--- config.mk ---
export PLATFORM = ihp-sg13g2
export DESIGN_NAME = uart_tx_arbiter
export DESIGN_NICKNAME = d
export VERILOG_FILES = /design/src/rtl/uart_tx_arbiter.sv
export SDC_FILE = /design/constraint.sdc
export NUM_CORES = 1
export LEC_CHECK = 0
export ABC_AREA = 1
export BUFFER_PORTS_ARGS = -buffer_cell sg13g2_buf_2
export CAP_MARGIN = 20
export CORE_MARGIN = 20
export CORE_UTILIZATION = 30
export CTS_CLUSTER_DIAMETER = 50
export DETAILED_ROUTE_END_ITERATION = 7
export GPL_TIMING_DRIVEN = 0
export SYNTH_ARGS = -nofsm -noshare
export SYNTH_HDL_FRONTEND = slang
export SYNTH_SLANG_ARGS = --single-unit
--- constraint.sdc ---
create_clock -name clk -period 1.3 [get_ports clk]
set_clock_uncertainty 0.2 [all_clocks]
set_input_delay 0.325 -clock clk [delete_from_list [all_inputs] [get_ports clk]]
set_output_delay 0.325 -clock clk [all_outputs]
set_load 0.03 [all_outputs]
--- src/rtl/uart_tx_arbiter.sv ---
// Shares one UART transmitter between two byte sources; grant, Ack and tx_Start appear one cycle after a request in IDLE.
// The frame is timed by counting bit_Tick strobes; while busy, requesters wait by holding Valid and are not acked.
module uart_tx_arbiter #(
  parameter int FRAME_BITS    = 10,
  parameter int GAP_BITS      = 1,
  parameter int CNT_BITS      = 4,
  parameter int PRIORITY_MODE = 0
) (
  input  logic       clk,
  input  logic       reset,
  input  logic       bit_Tick,
  input  logic       req0_Valid,
  input  logic [7:0] req0_Data,
  output logic       req0_Ack,
  input  logic       req1_Valid,
  input  logic [7:0] req1_Data,
  output logic       req1_Ack,
  output logic       tx_Start,
  output logic [7:0] tx_Data,
  output logic       tx_Busy,
  output logic       grant_Id
);

  typedef enum logic [1:0] {IDLE, START, SEND, GAP} state_t;

  localparam logic [CNT_BITS-1:0] FRAME_LAST = CNT_BITS'(FRAME_BITS - 1);
  localparam logic [CNT_BITS-1:0] GAP_LAST   = CNT_BITS'((GAP_BITS > 0) ? GAP_BITS - 1 : 0);

  state_t              r_state;
  logic [CNT_BITS-1:0] r_cnt;
  logic                r_last_grant;
  logic                w_any_req;
  logic                w_winner;

  // Round-robin favours the source that did not win last time.
  always_comb begin
    w_any_req = req0_Valid | req1_Valid;
    if (req0_Valid && req1_Valid)
      w_winner = (PRIORITY_MODE != 0) ? 1'b0 : ~r_last_grant;
    else
      w_winner = req1_Valid;
  end

  always_ff @(posedge clk or posedge reset) begin
    if (reset) begin
      r_state      <= IDLE;
      r_cnt        <= '0;
      r_last_grant <= 1'b1;
      req0_Ack     <= 1'b0;
      req1_Ack     <= 1'b0;
      tx_Start     <= 1'b0;
      tx_Data      <= 8'h00;
      tx_Busy      <= 1'b0;
      grant_Id     <= 1'b0;
    end else begin
      req0_Ack <= 1'b0;
      req1_Ack <= 1'b0;
      case (r_state)
        IDLE: begin
          if (w_any_req) begin
            r_state      <= START;
            tx_Data      <= w_winner ? req1_Data : req0_Data;
            grant_Id     <= w_winner;
            r_last_grant <= w_winner;
            req0_Ack     <= ~w_winner;
            req1_Ack     <= w_winner;
            tx_Start     <= 1'b1;
            tx_Busy      <= 1'b1;
          end
        end
        START: begin
          if (bit_Tick) begin
            r_state  <= SEND;
            r_cnt    <= '0;
            tx_Start <= 1'b0;
          end
        end
        SEND: begin
          if (bit_Tick) begin
            if (r_cnt == FRAME_LAST) begin
              r_cnt <= '0;
              if (GAP_BITS > 0) begin
                r_state <= GAP;
              end else begin
                r_state <= IDLE;
                tx_Busy <= 1'b0;
              end
            end else begin
              r_cnt <= r_cnt + CNT_BITS'(1);
            end
          end
        end
        GAP: begin
          if (bit_Tick) begin
            if (r_cnt == GAP_LAST) begin
              r_cnt   <= '0;
              r_state <= IDLE;
              tx_Busy <= 1'b0;
            end else begin
              r_cnt <= r_cnt + CNT_BITS'(1);
            end
          end
        end
        default: r_state <= IDLE;
      endcase
    end
  end

endmodule

--- ihp-sg13g2_excerpts/config.mk ---
# Excerpt of ihp-sg13g2/config.mk
# The design's config.mk overrides what is set with ?=.
export DONT_USE_CELLS += \
sg13g2_lgcp_1 \
sg13g2_sighold \
sg13g2_slgcp_1 \
sg13g2_dfrbp_2
export IO_PLACER_V ?= Metal2
export IO_PLACER_H ?= Metal3
export CORE_MARGIN ?= 17.5
export PLACE_DENSITY ?= 0.65
export MIN_ROUTING_LAYER    ?= Metal2
export MAX_ROUTING_LAYER    ?= Metal5
--- ihp-sg13g2_excerpts/tech.lef ---
# Excerpt of ihp-sg13g2/lef/sg13g2_tech.lef
LAYER Metal1
  TYPE ROUTING ;
  DIRECTION HORIZONTAL ;
  PITCH 0.42 ;
  WIDTH 0.16 ;
END Metal1
LAYER Metal2
  TYPE ROUTING ;
  DIRECTION VERTICAL ;
  PITCH 0.48 ;
  WIDTH 0.20 ;
END Metal2
LAYER Metal3
  TYPE ROUTING ;
  DIRECTION HORIZONTAL ;
  PITCH 0.42 ;
  WIDTH 0.20 ;
END Metal3
LAYER Metal4
  TYPE ROUTING ;
  DIRECTION VERTICAL ;
  PITCH 0.48 ;
  WIDTH 0.20 ;
END Metal4
LAYER Metal5
  TYPE ROUTING ;
  DIRECTION HORIZONTAL ;
  PITCH 0.42 ;
  WIDTH 0.20 ;
END Metal5
# Excerpt of ihp-sg13g2/lef/sg13g2_stdcell.lef
SITE CoreSite
  CLASS CORE ;
  SIZE 0.48 BY 3.78 ;
END CoreSite
--- ihp-sg13g2_excerpts/setRC.tcl ---
# Excerpt of ihp-sg13g2/setRC.tcl
# kohm/um and pF/um, for estimates until the routed wires are extracted.
set_layer_rc -layer Metal2 -resistance 2.53519E-03 -capacitance 1.69121E-04
set_layer_rc -layer Metal3 -resistance 1.54329E-03 -capacitance 1.82832E-04
set_layer_rc -layer Metal4 -resistance 6.31424E-04 -capacitance 1.66454E-04
set_layer_rc -layer Metal5 -resistance 6.84051E-04 -capacitance 8.57431E-05
set_wire_rc -signal -resistance 2.07259E-03 -capacitance 1.73072E-04
set_wire_rc -clock -resistance 2.48603E-03 -capacitance 1.44812E-04
--- ihp-sg13g2_excerpts/cells.lib ---
/* Parts of the Liberty data used for synthesis and timing (excerpt, values as in the source). It
   holds, for a selection of cell families, the type with the most instances after synthesis. It
   also covers part of the worst setup path after layout. Delay tables are given for some arcs of
   that path, cut to the rows and columns near its slews and loads. Where several tables fit an
   arc's edges, the slowest sets its delay; tables that set no delay on this path are left out.
   Further tables are examples, with their first few index points only. Other cells, attributes and
   tables are omitted. */
/* ihp-sg13g2/lib/sg13g2_stdcell_typ_1p20V_25C.lib */
library (sg13g2_stdcell_typ_1p20V_25C) {
  delay_model : table_lookup;
  capacitive_load_unit (1,pf);
  leakage_power_unit : "1pW";
  time_unit : "1ns";
  voltage_unit : "1V";
  nom_temperature : 25;
  nom_voltage : 1.2;
  operating_conditions (sg13g2_stdcell_typ_1p20V_25C) {
    process : 1;
    temperature : 25;
    voltage : 1.2;
  }
  power_lut_template (POWER_7x7ds1) {
    variable_1 : input_transition_time;
    variable_2 : total_output_net_capacitance;
  }
  lu_table_template (TIMING_DELAY_7x7ds1) {
    variable_1 : input_net_transition;
    variable_2 : total_output_net_capacitance;
  }
  power_lut_template (passive_POWER_7x1ds1) {
    variable_1 : input_transition_time;
  }
  cell (sg13g2_a21o_1) {
    area : 12.7008;
    pin (X) {
      direction : "output";
      function : "((A1*A2)+B1)";
      timing () {
        related_pin : "B1";
        timing_sense : positive_unate;
        timing_type : combinational;
        when : "(A1 * !A2)";
        cell_rise (TIMING_DELAY_7x7ds1) {
          index_1 ("0.0186, 0.0966, 0.174");
          index_2 ("0.001, 0.0234");
          values ( \
            "0.0528939, 0.119182", \
            "0.0869486, 0.154797", \
            "0.1082, 0.178382" \
          );
        }
      }
    }
    pin (A1) {
      direction : "input";
      capacitance : 0.00271758;
    }
    pin (A2) {
      direction : "input";
      capacitance : 0.00280734;
    }
    pin (B1) {
      direction : "input";
      capacitance : 0.00263163;
    }
  }
  cell (sg13g2_buf_2) {
    area : 9.072;
    pin (X) {
      direction : "output";
      function : "A";
      timing () {
        related_pin : "A";
        timing_sense : positive_unate;
        timing_type : combinational;
        cell_rise (TIMING_DELAY_7x7ds1) {
          index_1 ("0.0186, 0.0966");
          index_2 ("0.001, 0.0468");
          values ( \
            "0.0560683, 0.126202", \
            "0.0935084, 0.164723" \
          );
        }
        cell_fall (TIMING_DELAY_7x7ds1) {
          index_1 ("0.0186, 0.0966");
          index_2 ("0.001, 0.0468");
          values ( \
            "0.0610477, 0.122568", \
            "0.0973287, 0.160149" \
          );
        }
      }
    }
    pin (A) {
      direction : "input";
      capacitance : 0.00261926;
    }
  }
  cell (sg13g2_dfrbpq_1) {
    area : 48.9888;
    cell_leakage_power : 510.516;
    pin (Q) {
      direction : "output";
      function : "IQ";
    }
    pin (CLK) {
      direction : "input";
      capacitance : 0.00276968;
      internal_power () {
        rise_power (passive_POWER_7x1ds1) {
          index_1 ("0.0186, 0.0966");
          values ( \
            "0.0110468, 0.0106605" \
          );
        }
      }
    }
    pin (D) {
      direction : "input";
      capacitance : 0.00141962;
    }
    pin (RESET_B) {
      direction : "input";
      capacitance : 0.00508666;
    }
    ff (IQ,IQN) {
      clear : "RESET_B'";
      clocked_on : "CLK";
      next_state : "D";
    }
  }
  cell (sg13g2_inv_1) {
    area : 5.4432;
    cell_leakage_power : 63.0032;
    pin (Y) {
      direction : "output";
      function : "!(A)";
      timing () {
        related_pin : "A";
        timing_sense : negative_unate;
        timing_type : combinational;
        cell_fall (TIMING_DELAY_7x7ds1) {
          index_1 ("0.0186, 0.0966");
          index_2 ("0.001, 0.0234, 0.039");
          values ( \
            "0.0198838, 0.0721482, 0.106608", \
            "0.0396842, 0.11785, 0.155482" \
          );
        }
      }
    }
    pin (A) {
      direction : "input";
      capacitance : 0.00286745;
    }
  }
  cell (sg13g2_inv_4) {
    area : 10.8864;
    pin (Y) {
      direction : "output";
      function : "!(A)";
      timing () {
        related_pin : "A";
        timing_sense : negative_unate;
        timing_type : combinational;
        cell_fall (TIMING_DELAY_7x7ds1) {
          index_1 ("0.0186, 0.0966");
          index_2 ("0.001, 0.0936");
          values ( \
            "0.0162646, 0.0721143", \
            "0.0319803, 0.117677" \
          );
        }
      }
    }
    pin (A) {
      direction : "input";
      capacitance : 0.0112211;
    }
  }
  cell (sg13g2_nand2_1) {
    area : 7.2576;
    cell_leakage_power : 81.2456;
    pin (Y) {
      direction : "output";
      function : "!(A*B)";
      internal_power () {
        related_pin : "B";
        rise_power (POWER_7x7ds1) {
          index_1 ("0.0186, 0.0966, 0.174");
          index_2 ("0.001, 0.0234");
          values ( \
            "0.00191815, 0.00206323", \
            "0.00176814, 0.00192937", \
            "0.00188254, 0.00186873" \
          );
        }
      }
    }
    pin (A) {
      direction : "input";
      capacitance : 0.00288593;
    }
    pin (B) {
      direction : "input";
      capacitance : 0.00297812;
    }
  }
  cell (sg13g2_nor2_2) {
    area : 10.8864;
    pin (Y) {
      direction : "output";
      function : "!(A+B)";
      timing () {
        related_pin : "B";
        timing_sense : negative_unate;
        timing_type : combinational;
        cell_rise (TIMING_DELAY_7x7ds1) {
          index_1 ("0.0186, 0.0966, 0.174");
          index_2 ("0.001, 0.0234, 0.039");
          values ( \
            "0.0310609, 0.0993172, 0.144975", \
            "0.0515849, 0.133242, 0.179925", \
            "0.062146, 0.161613, 0.212425" \
          );
        }
      }
    }
    pin (A) {
      direction : "input";
      capacitance : 0.00580332;
    }
    pin (B) {
      direction : "input";
      capacitance : 0.00560432;
    }
  }
  cell (sg13g2_o21ai_1) {
    area : 9.072;
    pin (Y) {
      direction : "output";
      function : "!((A1+A2)*B1)";
      timing () {
        related_pin : "A2";
        timing_sense : negative_unate;
        timing_type : combinational;
        cell_rise (TIMING_DELAY_7x7ds1) {
          index_1 ("0.0186, 0.0966");
          index_2 ("0.001, 0.0234");
          values ( \
            "0.0584838, 0.216364", \
            "0.0878974, 0.251992" \
          );
        }
      }
    }
    pin (A1) {
      direction : "input";
      capacitance : 0.00337155;
    }
    pin (A2) {
      direction : "input";
      capacitance : 0.0033406;
    }
    pin (B1) {
      direction : "input";
      capacitance : 0.00320963;
    }
  }
}
# After elaboration in Yosys (flattened, before gate mapping)
# Cells that the tools add are included.
# W data, S select, Z words.
dict set report word_totals {
  regBits 20
  output_inout_bits 13
}
dict set report op_classes {
  add_sub_neg 1
  eq_ne 10
  mux 25
  bitwise_logic 3
  n_reduce_logical 11
}
# op count
set op_table {}
lappend op_table {{$mux W4} 5}
lappend op_table {{$mux W2} 6}
lappend op_table {{$ne A2 B2 Y1 const B} 6}
lappend op_table {{$pmux W4 S3} 1}
lappend op_table {{$mux W1} 9}
lappend op_table {{$mux W8} 1}
lappend op_table {{$pmux W2 S4} 1}
lappend op_table {{$reduce_and A4 Y1} 2}
lappend op_table {{$reduce_and A6 Y1} 1}
lappend op_table {{$add A4 B1 Y4 const B} 1}
lappend op_table {{$eq A2 B2 Y1 const B} 2}
lappend op_table {{$eq A4 B4 Y1 const B} 1}
lappend op_table {{$logic_not A4 Y1} 1}
lappend op_table {{$pmux W1 S2} 2}
lappend op_table {{$reduce_bool A2 Y1} 2}
lappend op_table {{$reduce_and A3 Y1} 1}
lappend op_table {{$reduce_bool A3 Y1} 1}
lappend op_table {{$eq A2 B1 Y1 const B} 1}
lappend op_table {{$logic_not A2 Y1} 1}
lappend op_table {{$not A1 Y1} 2}
lappend op_table {{$reduce_and A2 Y1} 1}
lappend op_table {{$logic_and A1 B1 Y1} 1}
lappend op_table {{$or A1 B1 Y1} 1}

# Depth between registers and ports, before layout
dict set report logic_depth {
  depth_word 5
  ltp_mapped 7
  ltp_nobuf 7
}

# Least setup slack after synthesis
# OpenSTA, ideal clock, no wires.
dict set report synth_timing {
  kind {input -> register}
  startpoint {input req0_Valid}
  endpoint {register r_state[1]}
  arrival_time_ps 730
  path_slack_ps 245
  stages 4
  n_path_buf 1
  cell_sequence {o21ai_1 -> buf_2 -> inv_1 -> nor3_2}
}
dict set report synth_between {
  elab_chain_len 3
}
# element line
set synth_rtl {}
lappend synth_rtl {{from (decl)} 12} ;# input logic req0_Valid,
lappend synth_rtl {{$or A1 B1 Y1} 37} ;# w_any_req = req0_Valid | req1_Valid;
lappend synth_rtl {{$ne A2 B2 Y1 (no source line)} n/a}
lappend synth_rtl {{$reduce_and A6 Y1 (no source line)} n/a}
lappend synth_rtl {{to (signal assigned)} 46} ;# r_state <= IDLE;
lappend synth_rtl {{to (signal assigned)} 61} ;# r_state <= START;
lappend synth_rtl {{to (signal assigned)} 73} ;# r_state <= SEND;
lappend synth_rtl {{to (decl)} 29} ;# state_t r_state;
# No other way between the ends.
# A chain may end at the register's enable or synchronous reset.

# Worst setup path in the final report
dict set report layout_timing {
  startpoint {input req0_Valid}
  endpoint {register r_last_grant}
}
dict set report layout_between {
  elab_chain_len 2
  word_cells_on_any_way 4
}
# element line
set layout_rtl {}
lappend layout_rtl {{$or A1 B1 Y1 / $logic_and A1 B1 Y1 (equally long branches)} {37, 38}}
lappend layout_rtl {{$reduce_and A2 Y1 (no source line) / $mux W1 (equally long branches)} n/a}
lappend layout_rtl {{to (signal assigned)} 64} ;# r_last_grant <= w_winner;
lappend layout_rtl {{to (decl)} 31} ;# logic r_last_grant;
# Parallel ways exist; a longest one is shown, timed or not.

# Cells and area after synthesis, for the excerpt's cell types
# lib_cell count total_area_um2
set synth_cells_by_type {}
lappend synth_cells_by_type {inv_1 21 114.3}
lappend synth_cells_by_type {dfrbpq_1 20 979.8}
lappend synth_cells_by_type {nand2_1 17 123.4}
lappend synth_cells_by_type {o21ai_1 3 27.2}
lappend synth_cells_by_type {a21o_1 2 25.4}
lappend synth_cells_by_type {buf_2 2 18.1}
lappend synth_cells_by_type {inv_4 1 10.9}
lappend synth_cells_by_type {nor2_2 1 10.9}
lappend synth_cells_by_type {{other types (9)} 48 440.6}
lappend synth_cells_by_type {{all cells} 115 1750.6}

# Slew, load and delay along the final worst setup path
# Extracted parasitics: loads include the wires, and delays are computed at the effective capacitance, not at the whole load.
dict set report layout_launch {
  kind {input -> register}
  port_arrival_ns 0.3250
}
# lib_cell pins edges wire_delay_in_ns input_transition_ns output_load_pF arc_delay_ns
set layout_path_arcs {}
lappend layout_path_arcs {buf_2 {A -> X} {rise -> rise} 0.0000 0.0001 0.0135 0.0662}
lappend layout_path_arcs {inv_1 {A -> Y} {rise -> fall} 0.0001 0.0373 0.0038 0.0319}
lappend layout_path_arcs {o21ai_1 {A2 -> Y} {fall -> rise} 0.0000 0.0212 0.0051 0.0883}
lappend layout_path_arcs {buf_4 {A -> X} {rise -> rise} 0.0000 0.0849 0.0178 0.1202}
lappend layout_path_arcs {buf_4 {A -> X} {rise -> rise} 0.0001 0.0366 0.0523 0.1222}
lappend layout_path_arcs {inv_4 {A -> Y} {rise -> fall} 0.0006 0.0669 0.0083 0.0318}
lappend layout_path_arcs {buf_2 {A -> X} {fall -> fall} 0.0000 0.0204 0.0410 0.1148}
lappend layout_path_arcs {nor2_2 {B -> Y} {fall -> rise} 0.0009 0.0750 0.0076 0.0687}
lappend layout_path_arcs {a21o_1 {B1 -> X} {rise -> rise} 0.0000 0.0567 0.0033 0.0764}
dict set report layout_path_end {
  arrival_time_ns 1.0474
  t_required_ns 1.1712
  path_slack_ns 0.1238
}

==> flow_metrics.env <==
export IMPL_status="finished clean"
export IMPL_grt_ovfl_total=0
export IMPL_initial_core_util=0.321
export IMPL_synth_distinct_cells=17
export IMPL_synthSimpleGateAreaFrac=0.208
export IMPL_grt_pass1_vias=949
export IMPL_metal4_length_um=5
export IMPL_grt_max_degree=9
export IMPL_cp_end_kind="flop"
export IMPL_cts_tree="built"
export IMPL_wl_metal2_mm=2.09
export IMPL_drive_gt1_frac=0.304
export IMPL_p_int_mw=1.63
export IMPL_required_ps=1170
export IMPL_cts_sinks=20
export IMPL_switching_power_mw=0.716
export IMPL_cp_start_kind="input pin"
export IMPL_synth_xor_area_share=0
export IMPL_area_growth_pct=25.4
export IMPL_io_buffers=33
export IMPL_final_nets=184
export IMPL_ctsRootBufferMaster="buf_4"
export IMPL_fin_crit_ps=1180
export IMPL_dr_total_vias=875
export IMPL_wl_metal3_mm=1.76
export IMPL_fin_hold_ws_ps=95.8
export IMPL_power_density_nw_per_um2=1070
export IMPL_final_util=0.403
export IMPL_min_from="tx_Busy"
export IMPL_drv_slew=0
export IMPL_synth_mux_area_fraction=0
export IMPL_rsz0062_at_grt="no"
export IMPL_viasPerCell=5.43
export IMPL_synth_comb_area_leader="simple AND/OR/NAND/NOR gates"
export IMPL_syn_cell_area_sq_um=1750
export IMPL_htreeDepth=2
export IMPL_clk_insertion_delay_late_ps=190
export IMPL_crit_path_top_delay_cell="buf_4"
export IMPL_ant_nets=0
export IMPL_core_area_sq_um=5450
export IMPL_critPathKind="input pin to flop"
export IMPL_grt_pass1_wl_mm=6.21
export IMPL_drv_fanout=0
export IMPL_cp_arrival_ps=1050
export IMPL_gp_congestion=0.566
export IMPL_rows=19
export IMPL_die_h_um=116
export IMPL_max_freq_mhz=850
export IMPL_pwr_share_clk=0.116
export IMPL_tightest_slew_ps=238
export IMPL_avgSynthCellArea_sq_um=15.2
export IMPL_final_cell_area_sq_um=2200
export IMPL_placed_cell_area_sq_um=2100
export IMPL_ir_drop_uv=7150
export IMPL_die_w_um=116
export IMPL_cp_cell_sequence="buf_2, inv_1, o21ai_1, buf_4, buf_4, inv_4, buf_2, nor2_2, a21o_1"
export IMPL_yosys_warnings=1
export IMPL_switching_share=0.306
export IMPL_startpoint="req0_Valid"
export IMPL_firstDrtPassIters=4
export IMPL_antenna_found_initial=0
export IMPL_setup_tns_ps=0
export IMPL_fp_dieArea_sq_um=13500
export IMPL_drt_iter0_drc=50
export IMPL_wl_mm=3.86
export IMPL_slowest_delay_ps=120
export IMPL_wl_per_cell_um=24.0
export IMPL_io_pins=34
export IMPL_seqPwrFrac=0.559
export IMPL_setup_viol=0
export IMPL_dp_final_hpwl_mm=3.17
export IMPL_cts_made_buffers=5
export IMPL_max_cap_viol_count=0
export IMPL_synthCells=115
export IMPL_syn_num_nets=136
export IMPL_nFillCells=366
export IMPL_track_usage=0.0420
export IMPL_reg2reg_from="r_state[1]"
export IMPL_path_max_fanout=8
export IMPL_comb_power_share=0.325
export IMPL_finalCritPeriodShare=0.905
export IMPL_antenna_cells_inserted=0
export IMPL_dp_cells=155
export IMPL_tap_cells=0
export IMPL_instances_no_fill=161
export IMPL_seq_area_frac_synth=0.560
export IMPL_worstHoldPathType="flop to flop"
export IMPL_cts_path_max_buffers=2
export IMPL_ys_ff_latch=20
export IMPL_hold_viol_final=0
export IMPL_timing_slew_headroom=0.905
export IMPL_cts_clk_slew_worst_paths_ps=40
export IMPL_drc_errors=0
export IMPL_power_leakage_nw=211
export IMPL_hold_buffers=0
export IMPL_synth_compound_area_frac=0.142
path summary, 6_finish.rpt:
| check | end | slack (ps) | depth (start not counted) |
|---|---|---|---|
| worst min register to register | tx_Busy | 100 | 2 |
| worst max-delay path | r_last_grant | 120 | 9 |
| min in group asynchronous | r_cnt[2] | 320 | 3 |
| worst max register to register | tx_Data[5] | 130 | 5 |
| max in group asynchronous | tx_Data[1] | 270 | 4 |
| worst min-delay path | tx_Busy | 100 | 2 |
layer usage:
layer / vias to the layer above / global-route usage / share of wire
Metal1: 482 / - / -
Metal2: 389 / 0.0979 / 0.54
Metal3: 4 / 0.0729 / 0.46
Metal4: 0 / 0 / 0.0013
Metal5: - / 0 / 0
layout by cell type, fill, tap and decap left out:
master,n
a21o_1,2
a21oi_1,12
a22oi_1,8
and2_1,1
buf_1,5
buf_2,37
buf_4,7
dfrbpq_1,20
inv_1,21
inv_4,1
nand2_1,17
nand2_2,1
nand3_1,5
nor2_1,12
nor2_2,2
nor3_1,6
nor3_2,1
o21ai_1,3
Yosys cell counts, drive strengths merged:
library cell	instances	area, sq um
nor2	14	105
a21o	2	25.4
a22oi	8	86.8
nand2	18	134
inv	22	125
nand3	5	45.4
buf	3	32.7
a21oi	12	109
dfrbpq	20	980
and2	1	9.07
o21ai	3	27.2
nor3	7	70.8
worst max-delay path: cells and delay by family:
| kind | cells | cell delay [ps] |
|---|---|---|
| AND/OR/NAND/NOR | 1 | 70 |
| AO/OA/AOI/OAI | 2 | 170 |
| buffers and inverters | 6 | 480 |
final cells by class:
type / count / area [sq um] / area share
flip-flops and latches: 20 / 980 / 0.446
multi-input cells: 70 / 617 / 0.281
repair buffers: 41 / 368 / 0.168
inverters: 22 / 125 / 0.0570
clock buffers: 5 / 72.6 / 0.0331
plain buffers: 3 / 32.7 / 0.0149
power groups by stage:
stage,clock network [mW],registers (mW),logic (mW)
3_3_place_gp,0,1.31,0.712
3_5_place_dp,0,1.32,0.754
5_1_grt,0.302,1.34,0.846
4_1_cts,0.280,1.31,0.755
2_1_floorplan,0,1.45,0.347
6_report,0.273,1.31,0.761
cells by family after synthesis:
family | Yosys count
buf+inv | 25
simple gates | 45
compound gates | 25
flops | 20
flip-flops by register name (all words and copies together), names as in the netlist:
register	flops
grant_Id	1
r_cnt	4
r_last_grant	1
r_state	2
req0_Ack	1
req1_Ack	1
tx_Busy	1
tx_Data	8
tx_Start	1
repair_timing:
action | CTS | global route
resized for setup | 1 | 4
cloned | 0 | 0
setup endpoints to repair | 1 | 8
setup buffers | 0 | 1
endpoints found under the hold margin | 0 | 0
metrics by stage:
step | total power, mW | setup slack, ps
floorplan | 1.79 | 239
global placement | 2.02 | 18.5
detailed placement | 2.07 | -247
CTS | 2.35 | 13.4
global route | 2.48 | 30.7
finish | 2.34 | 124
Note: power is estimated with default switching activity, not from simulation.
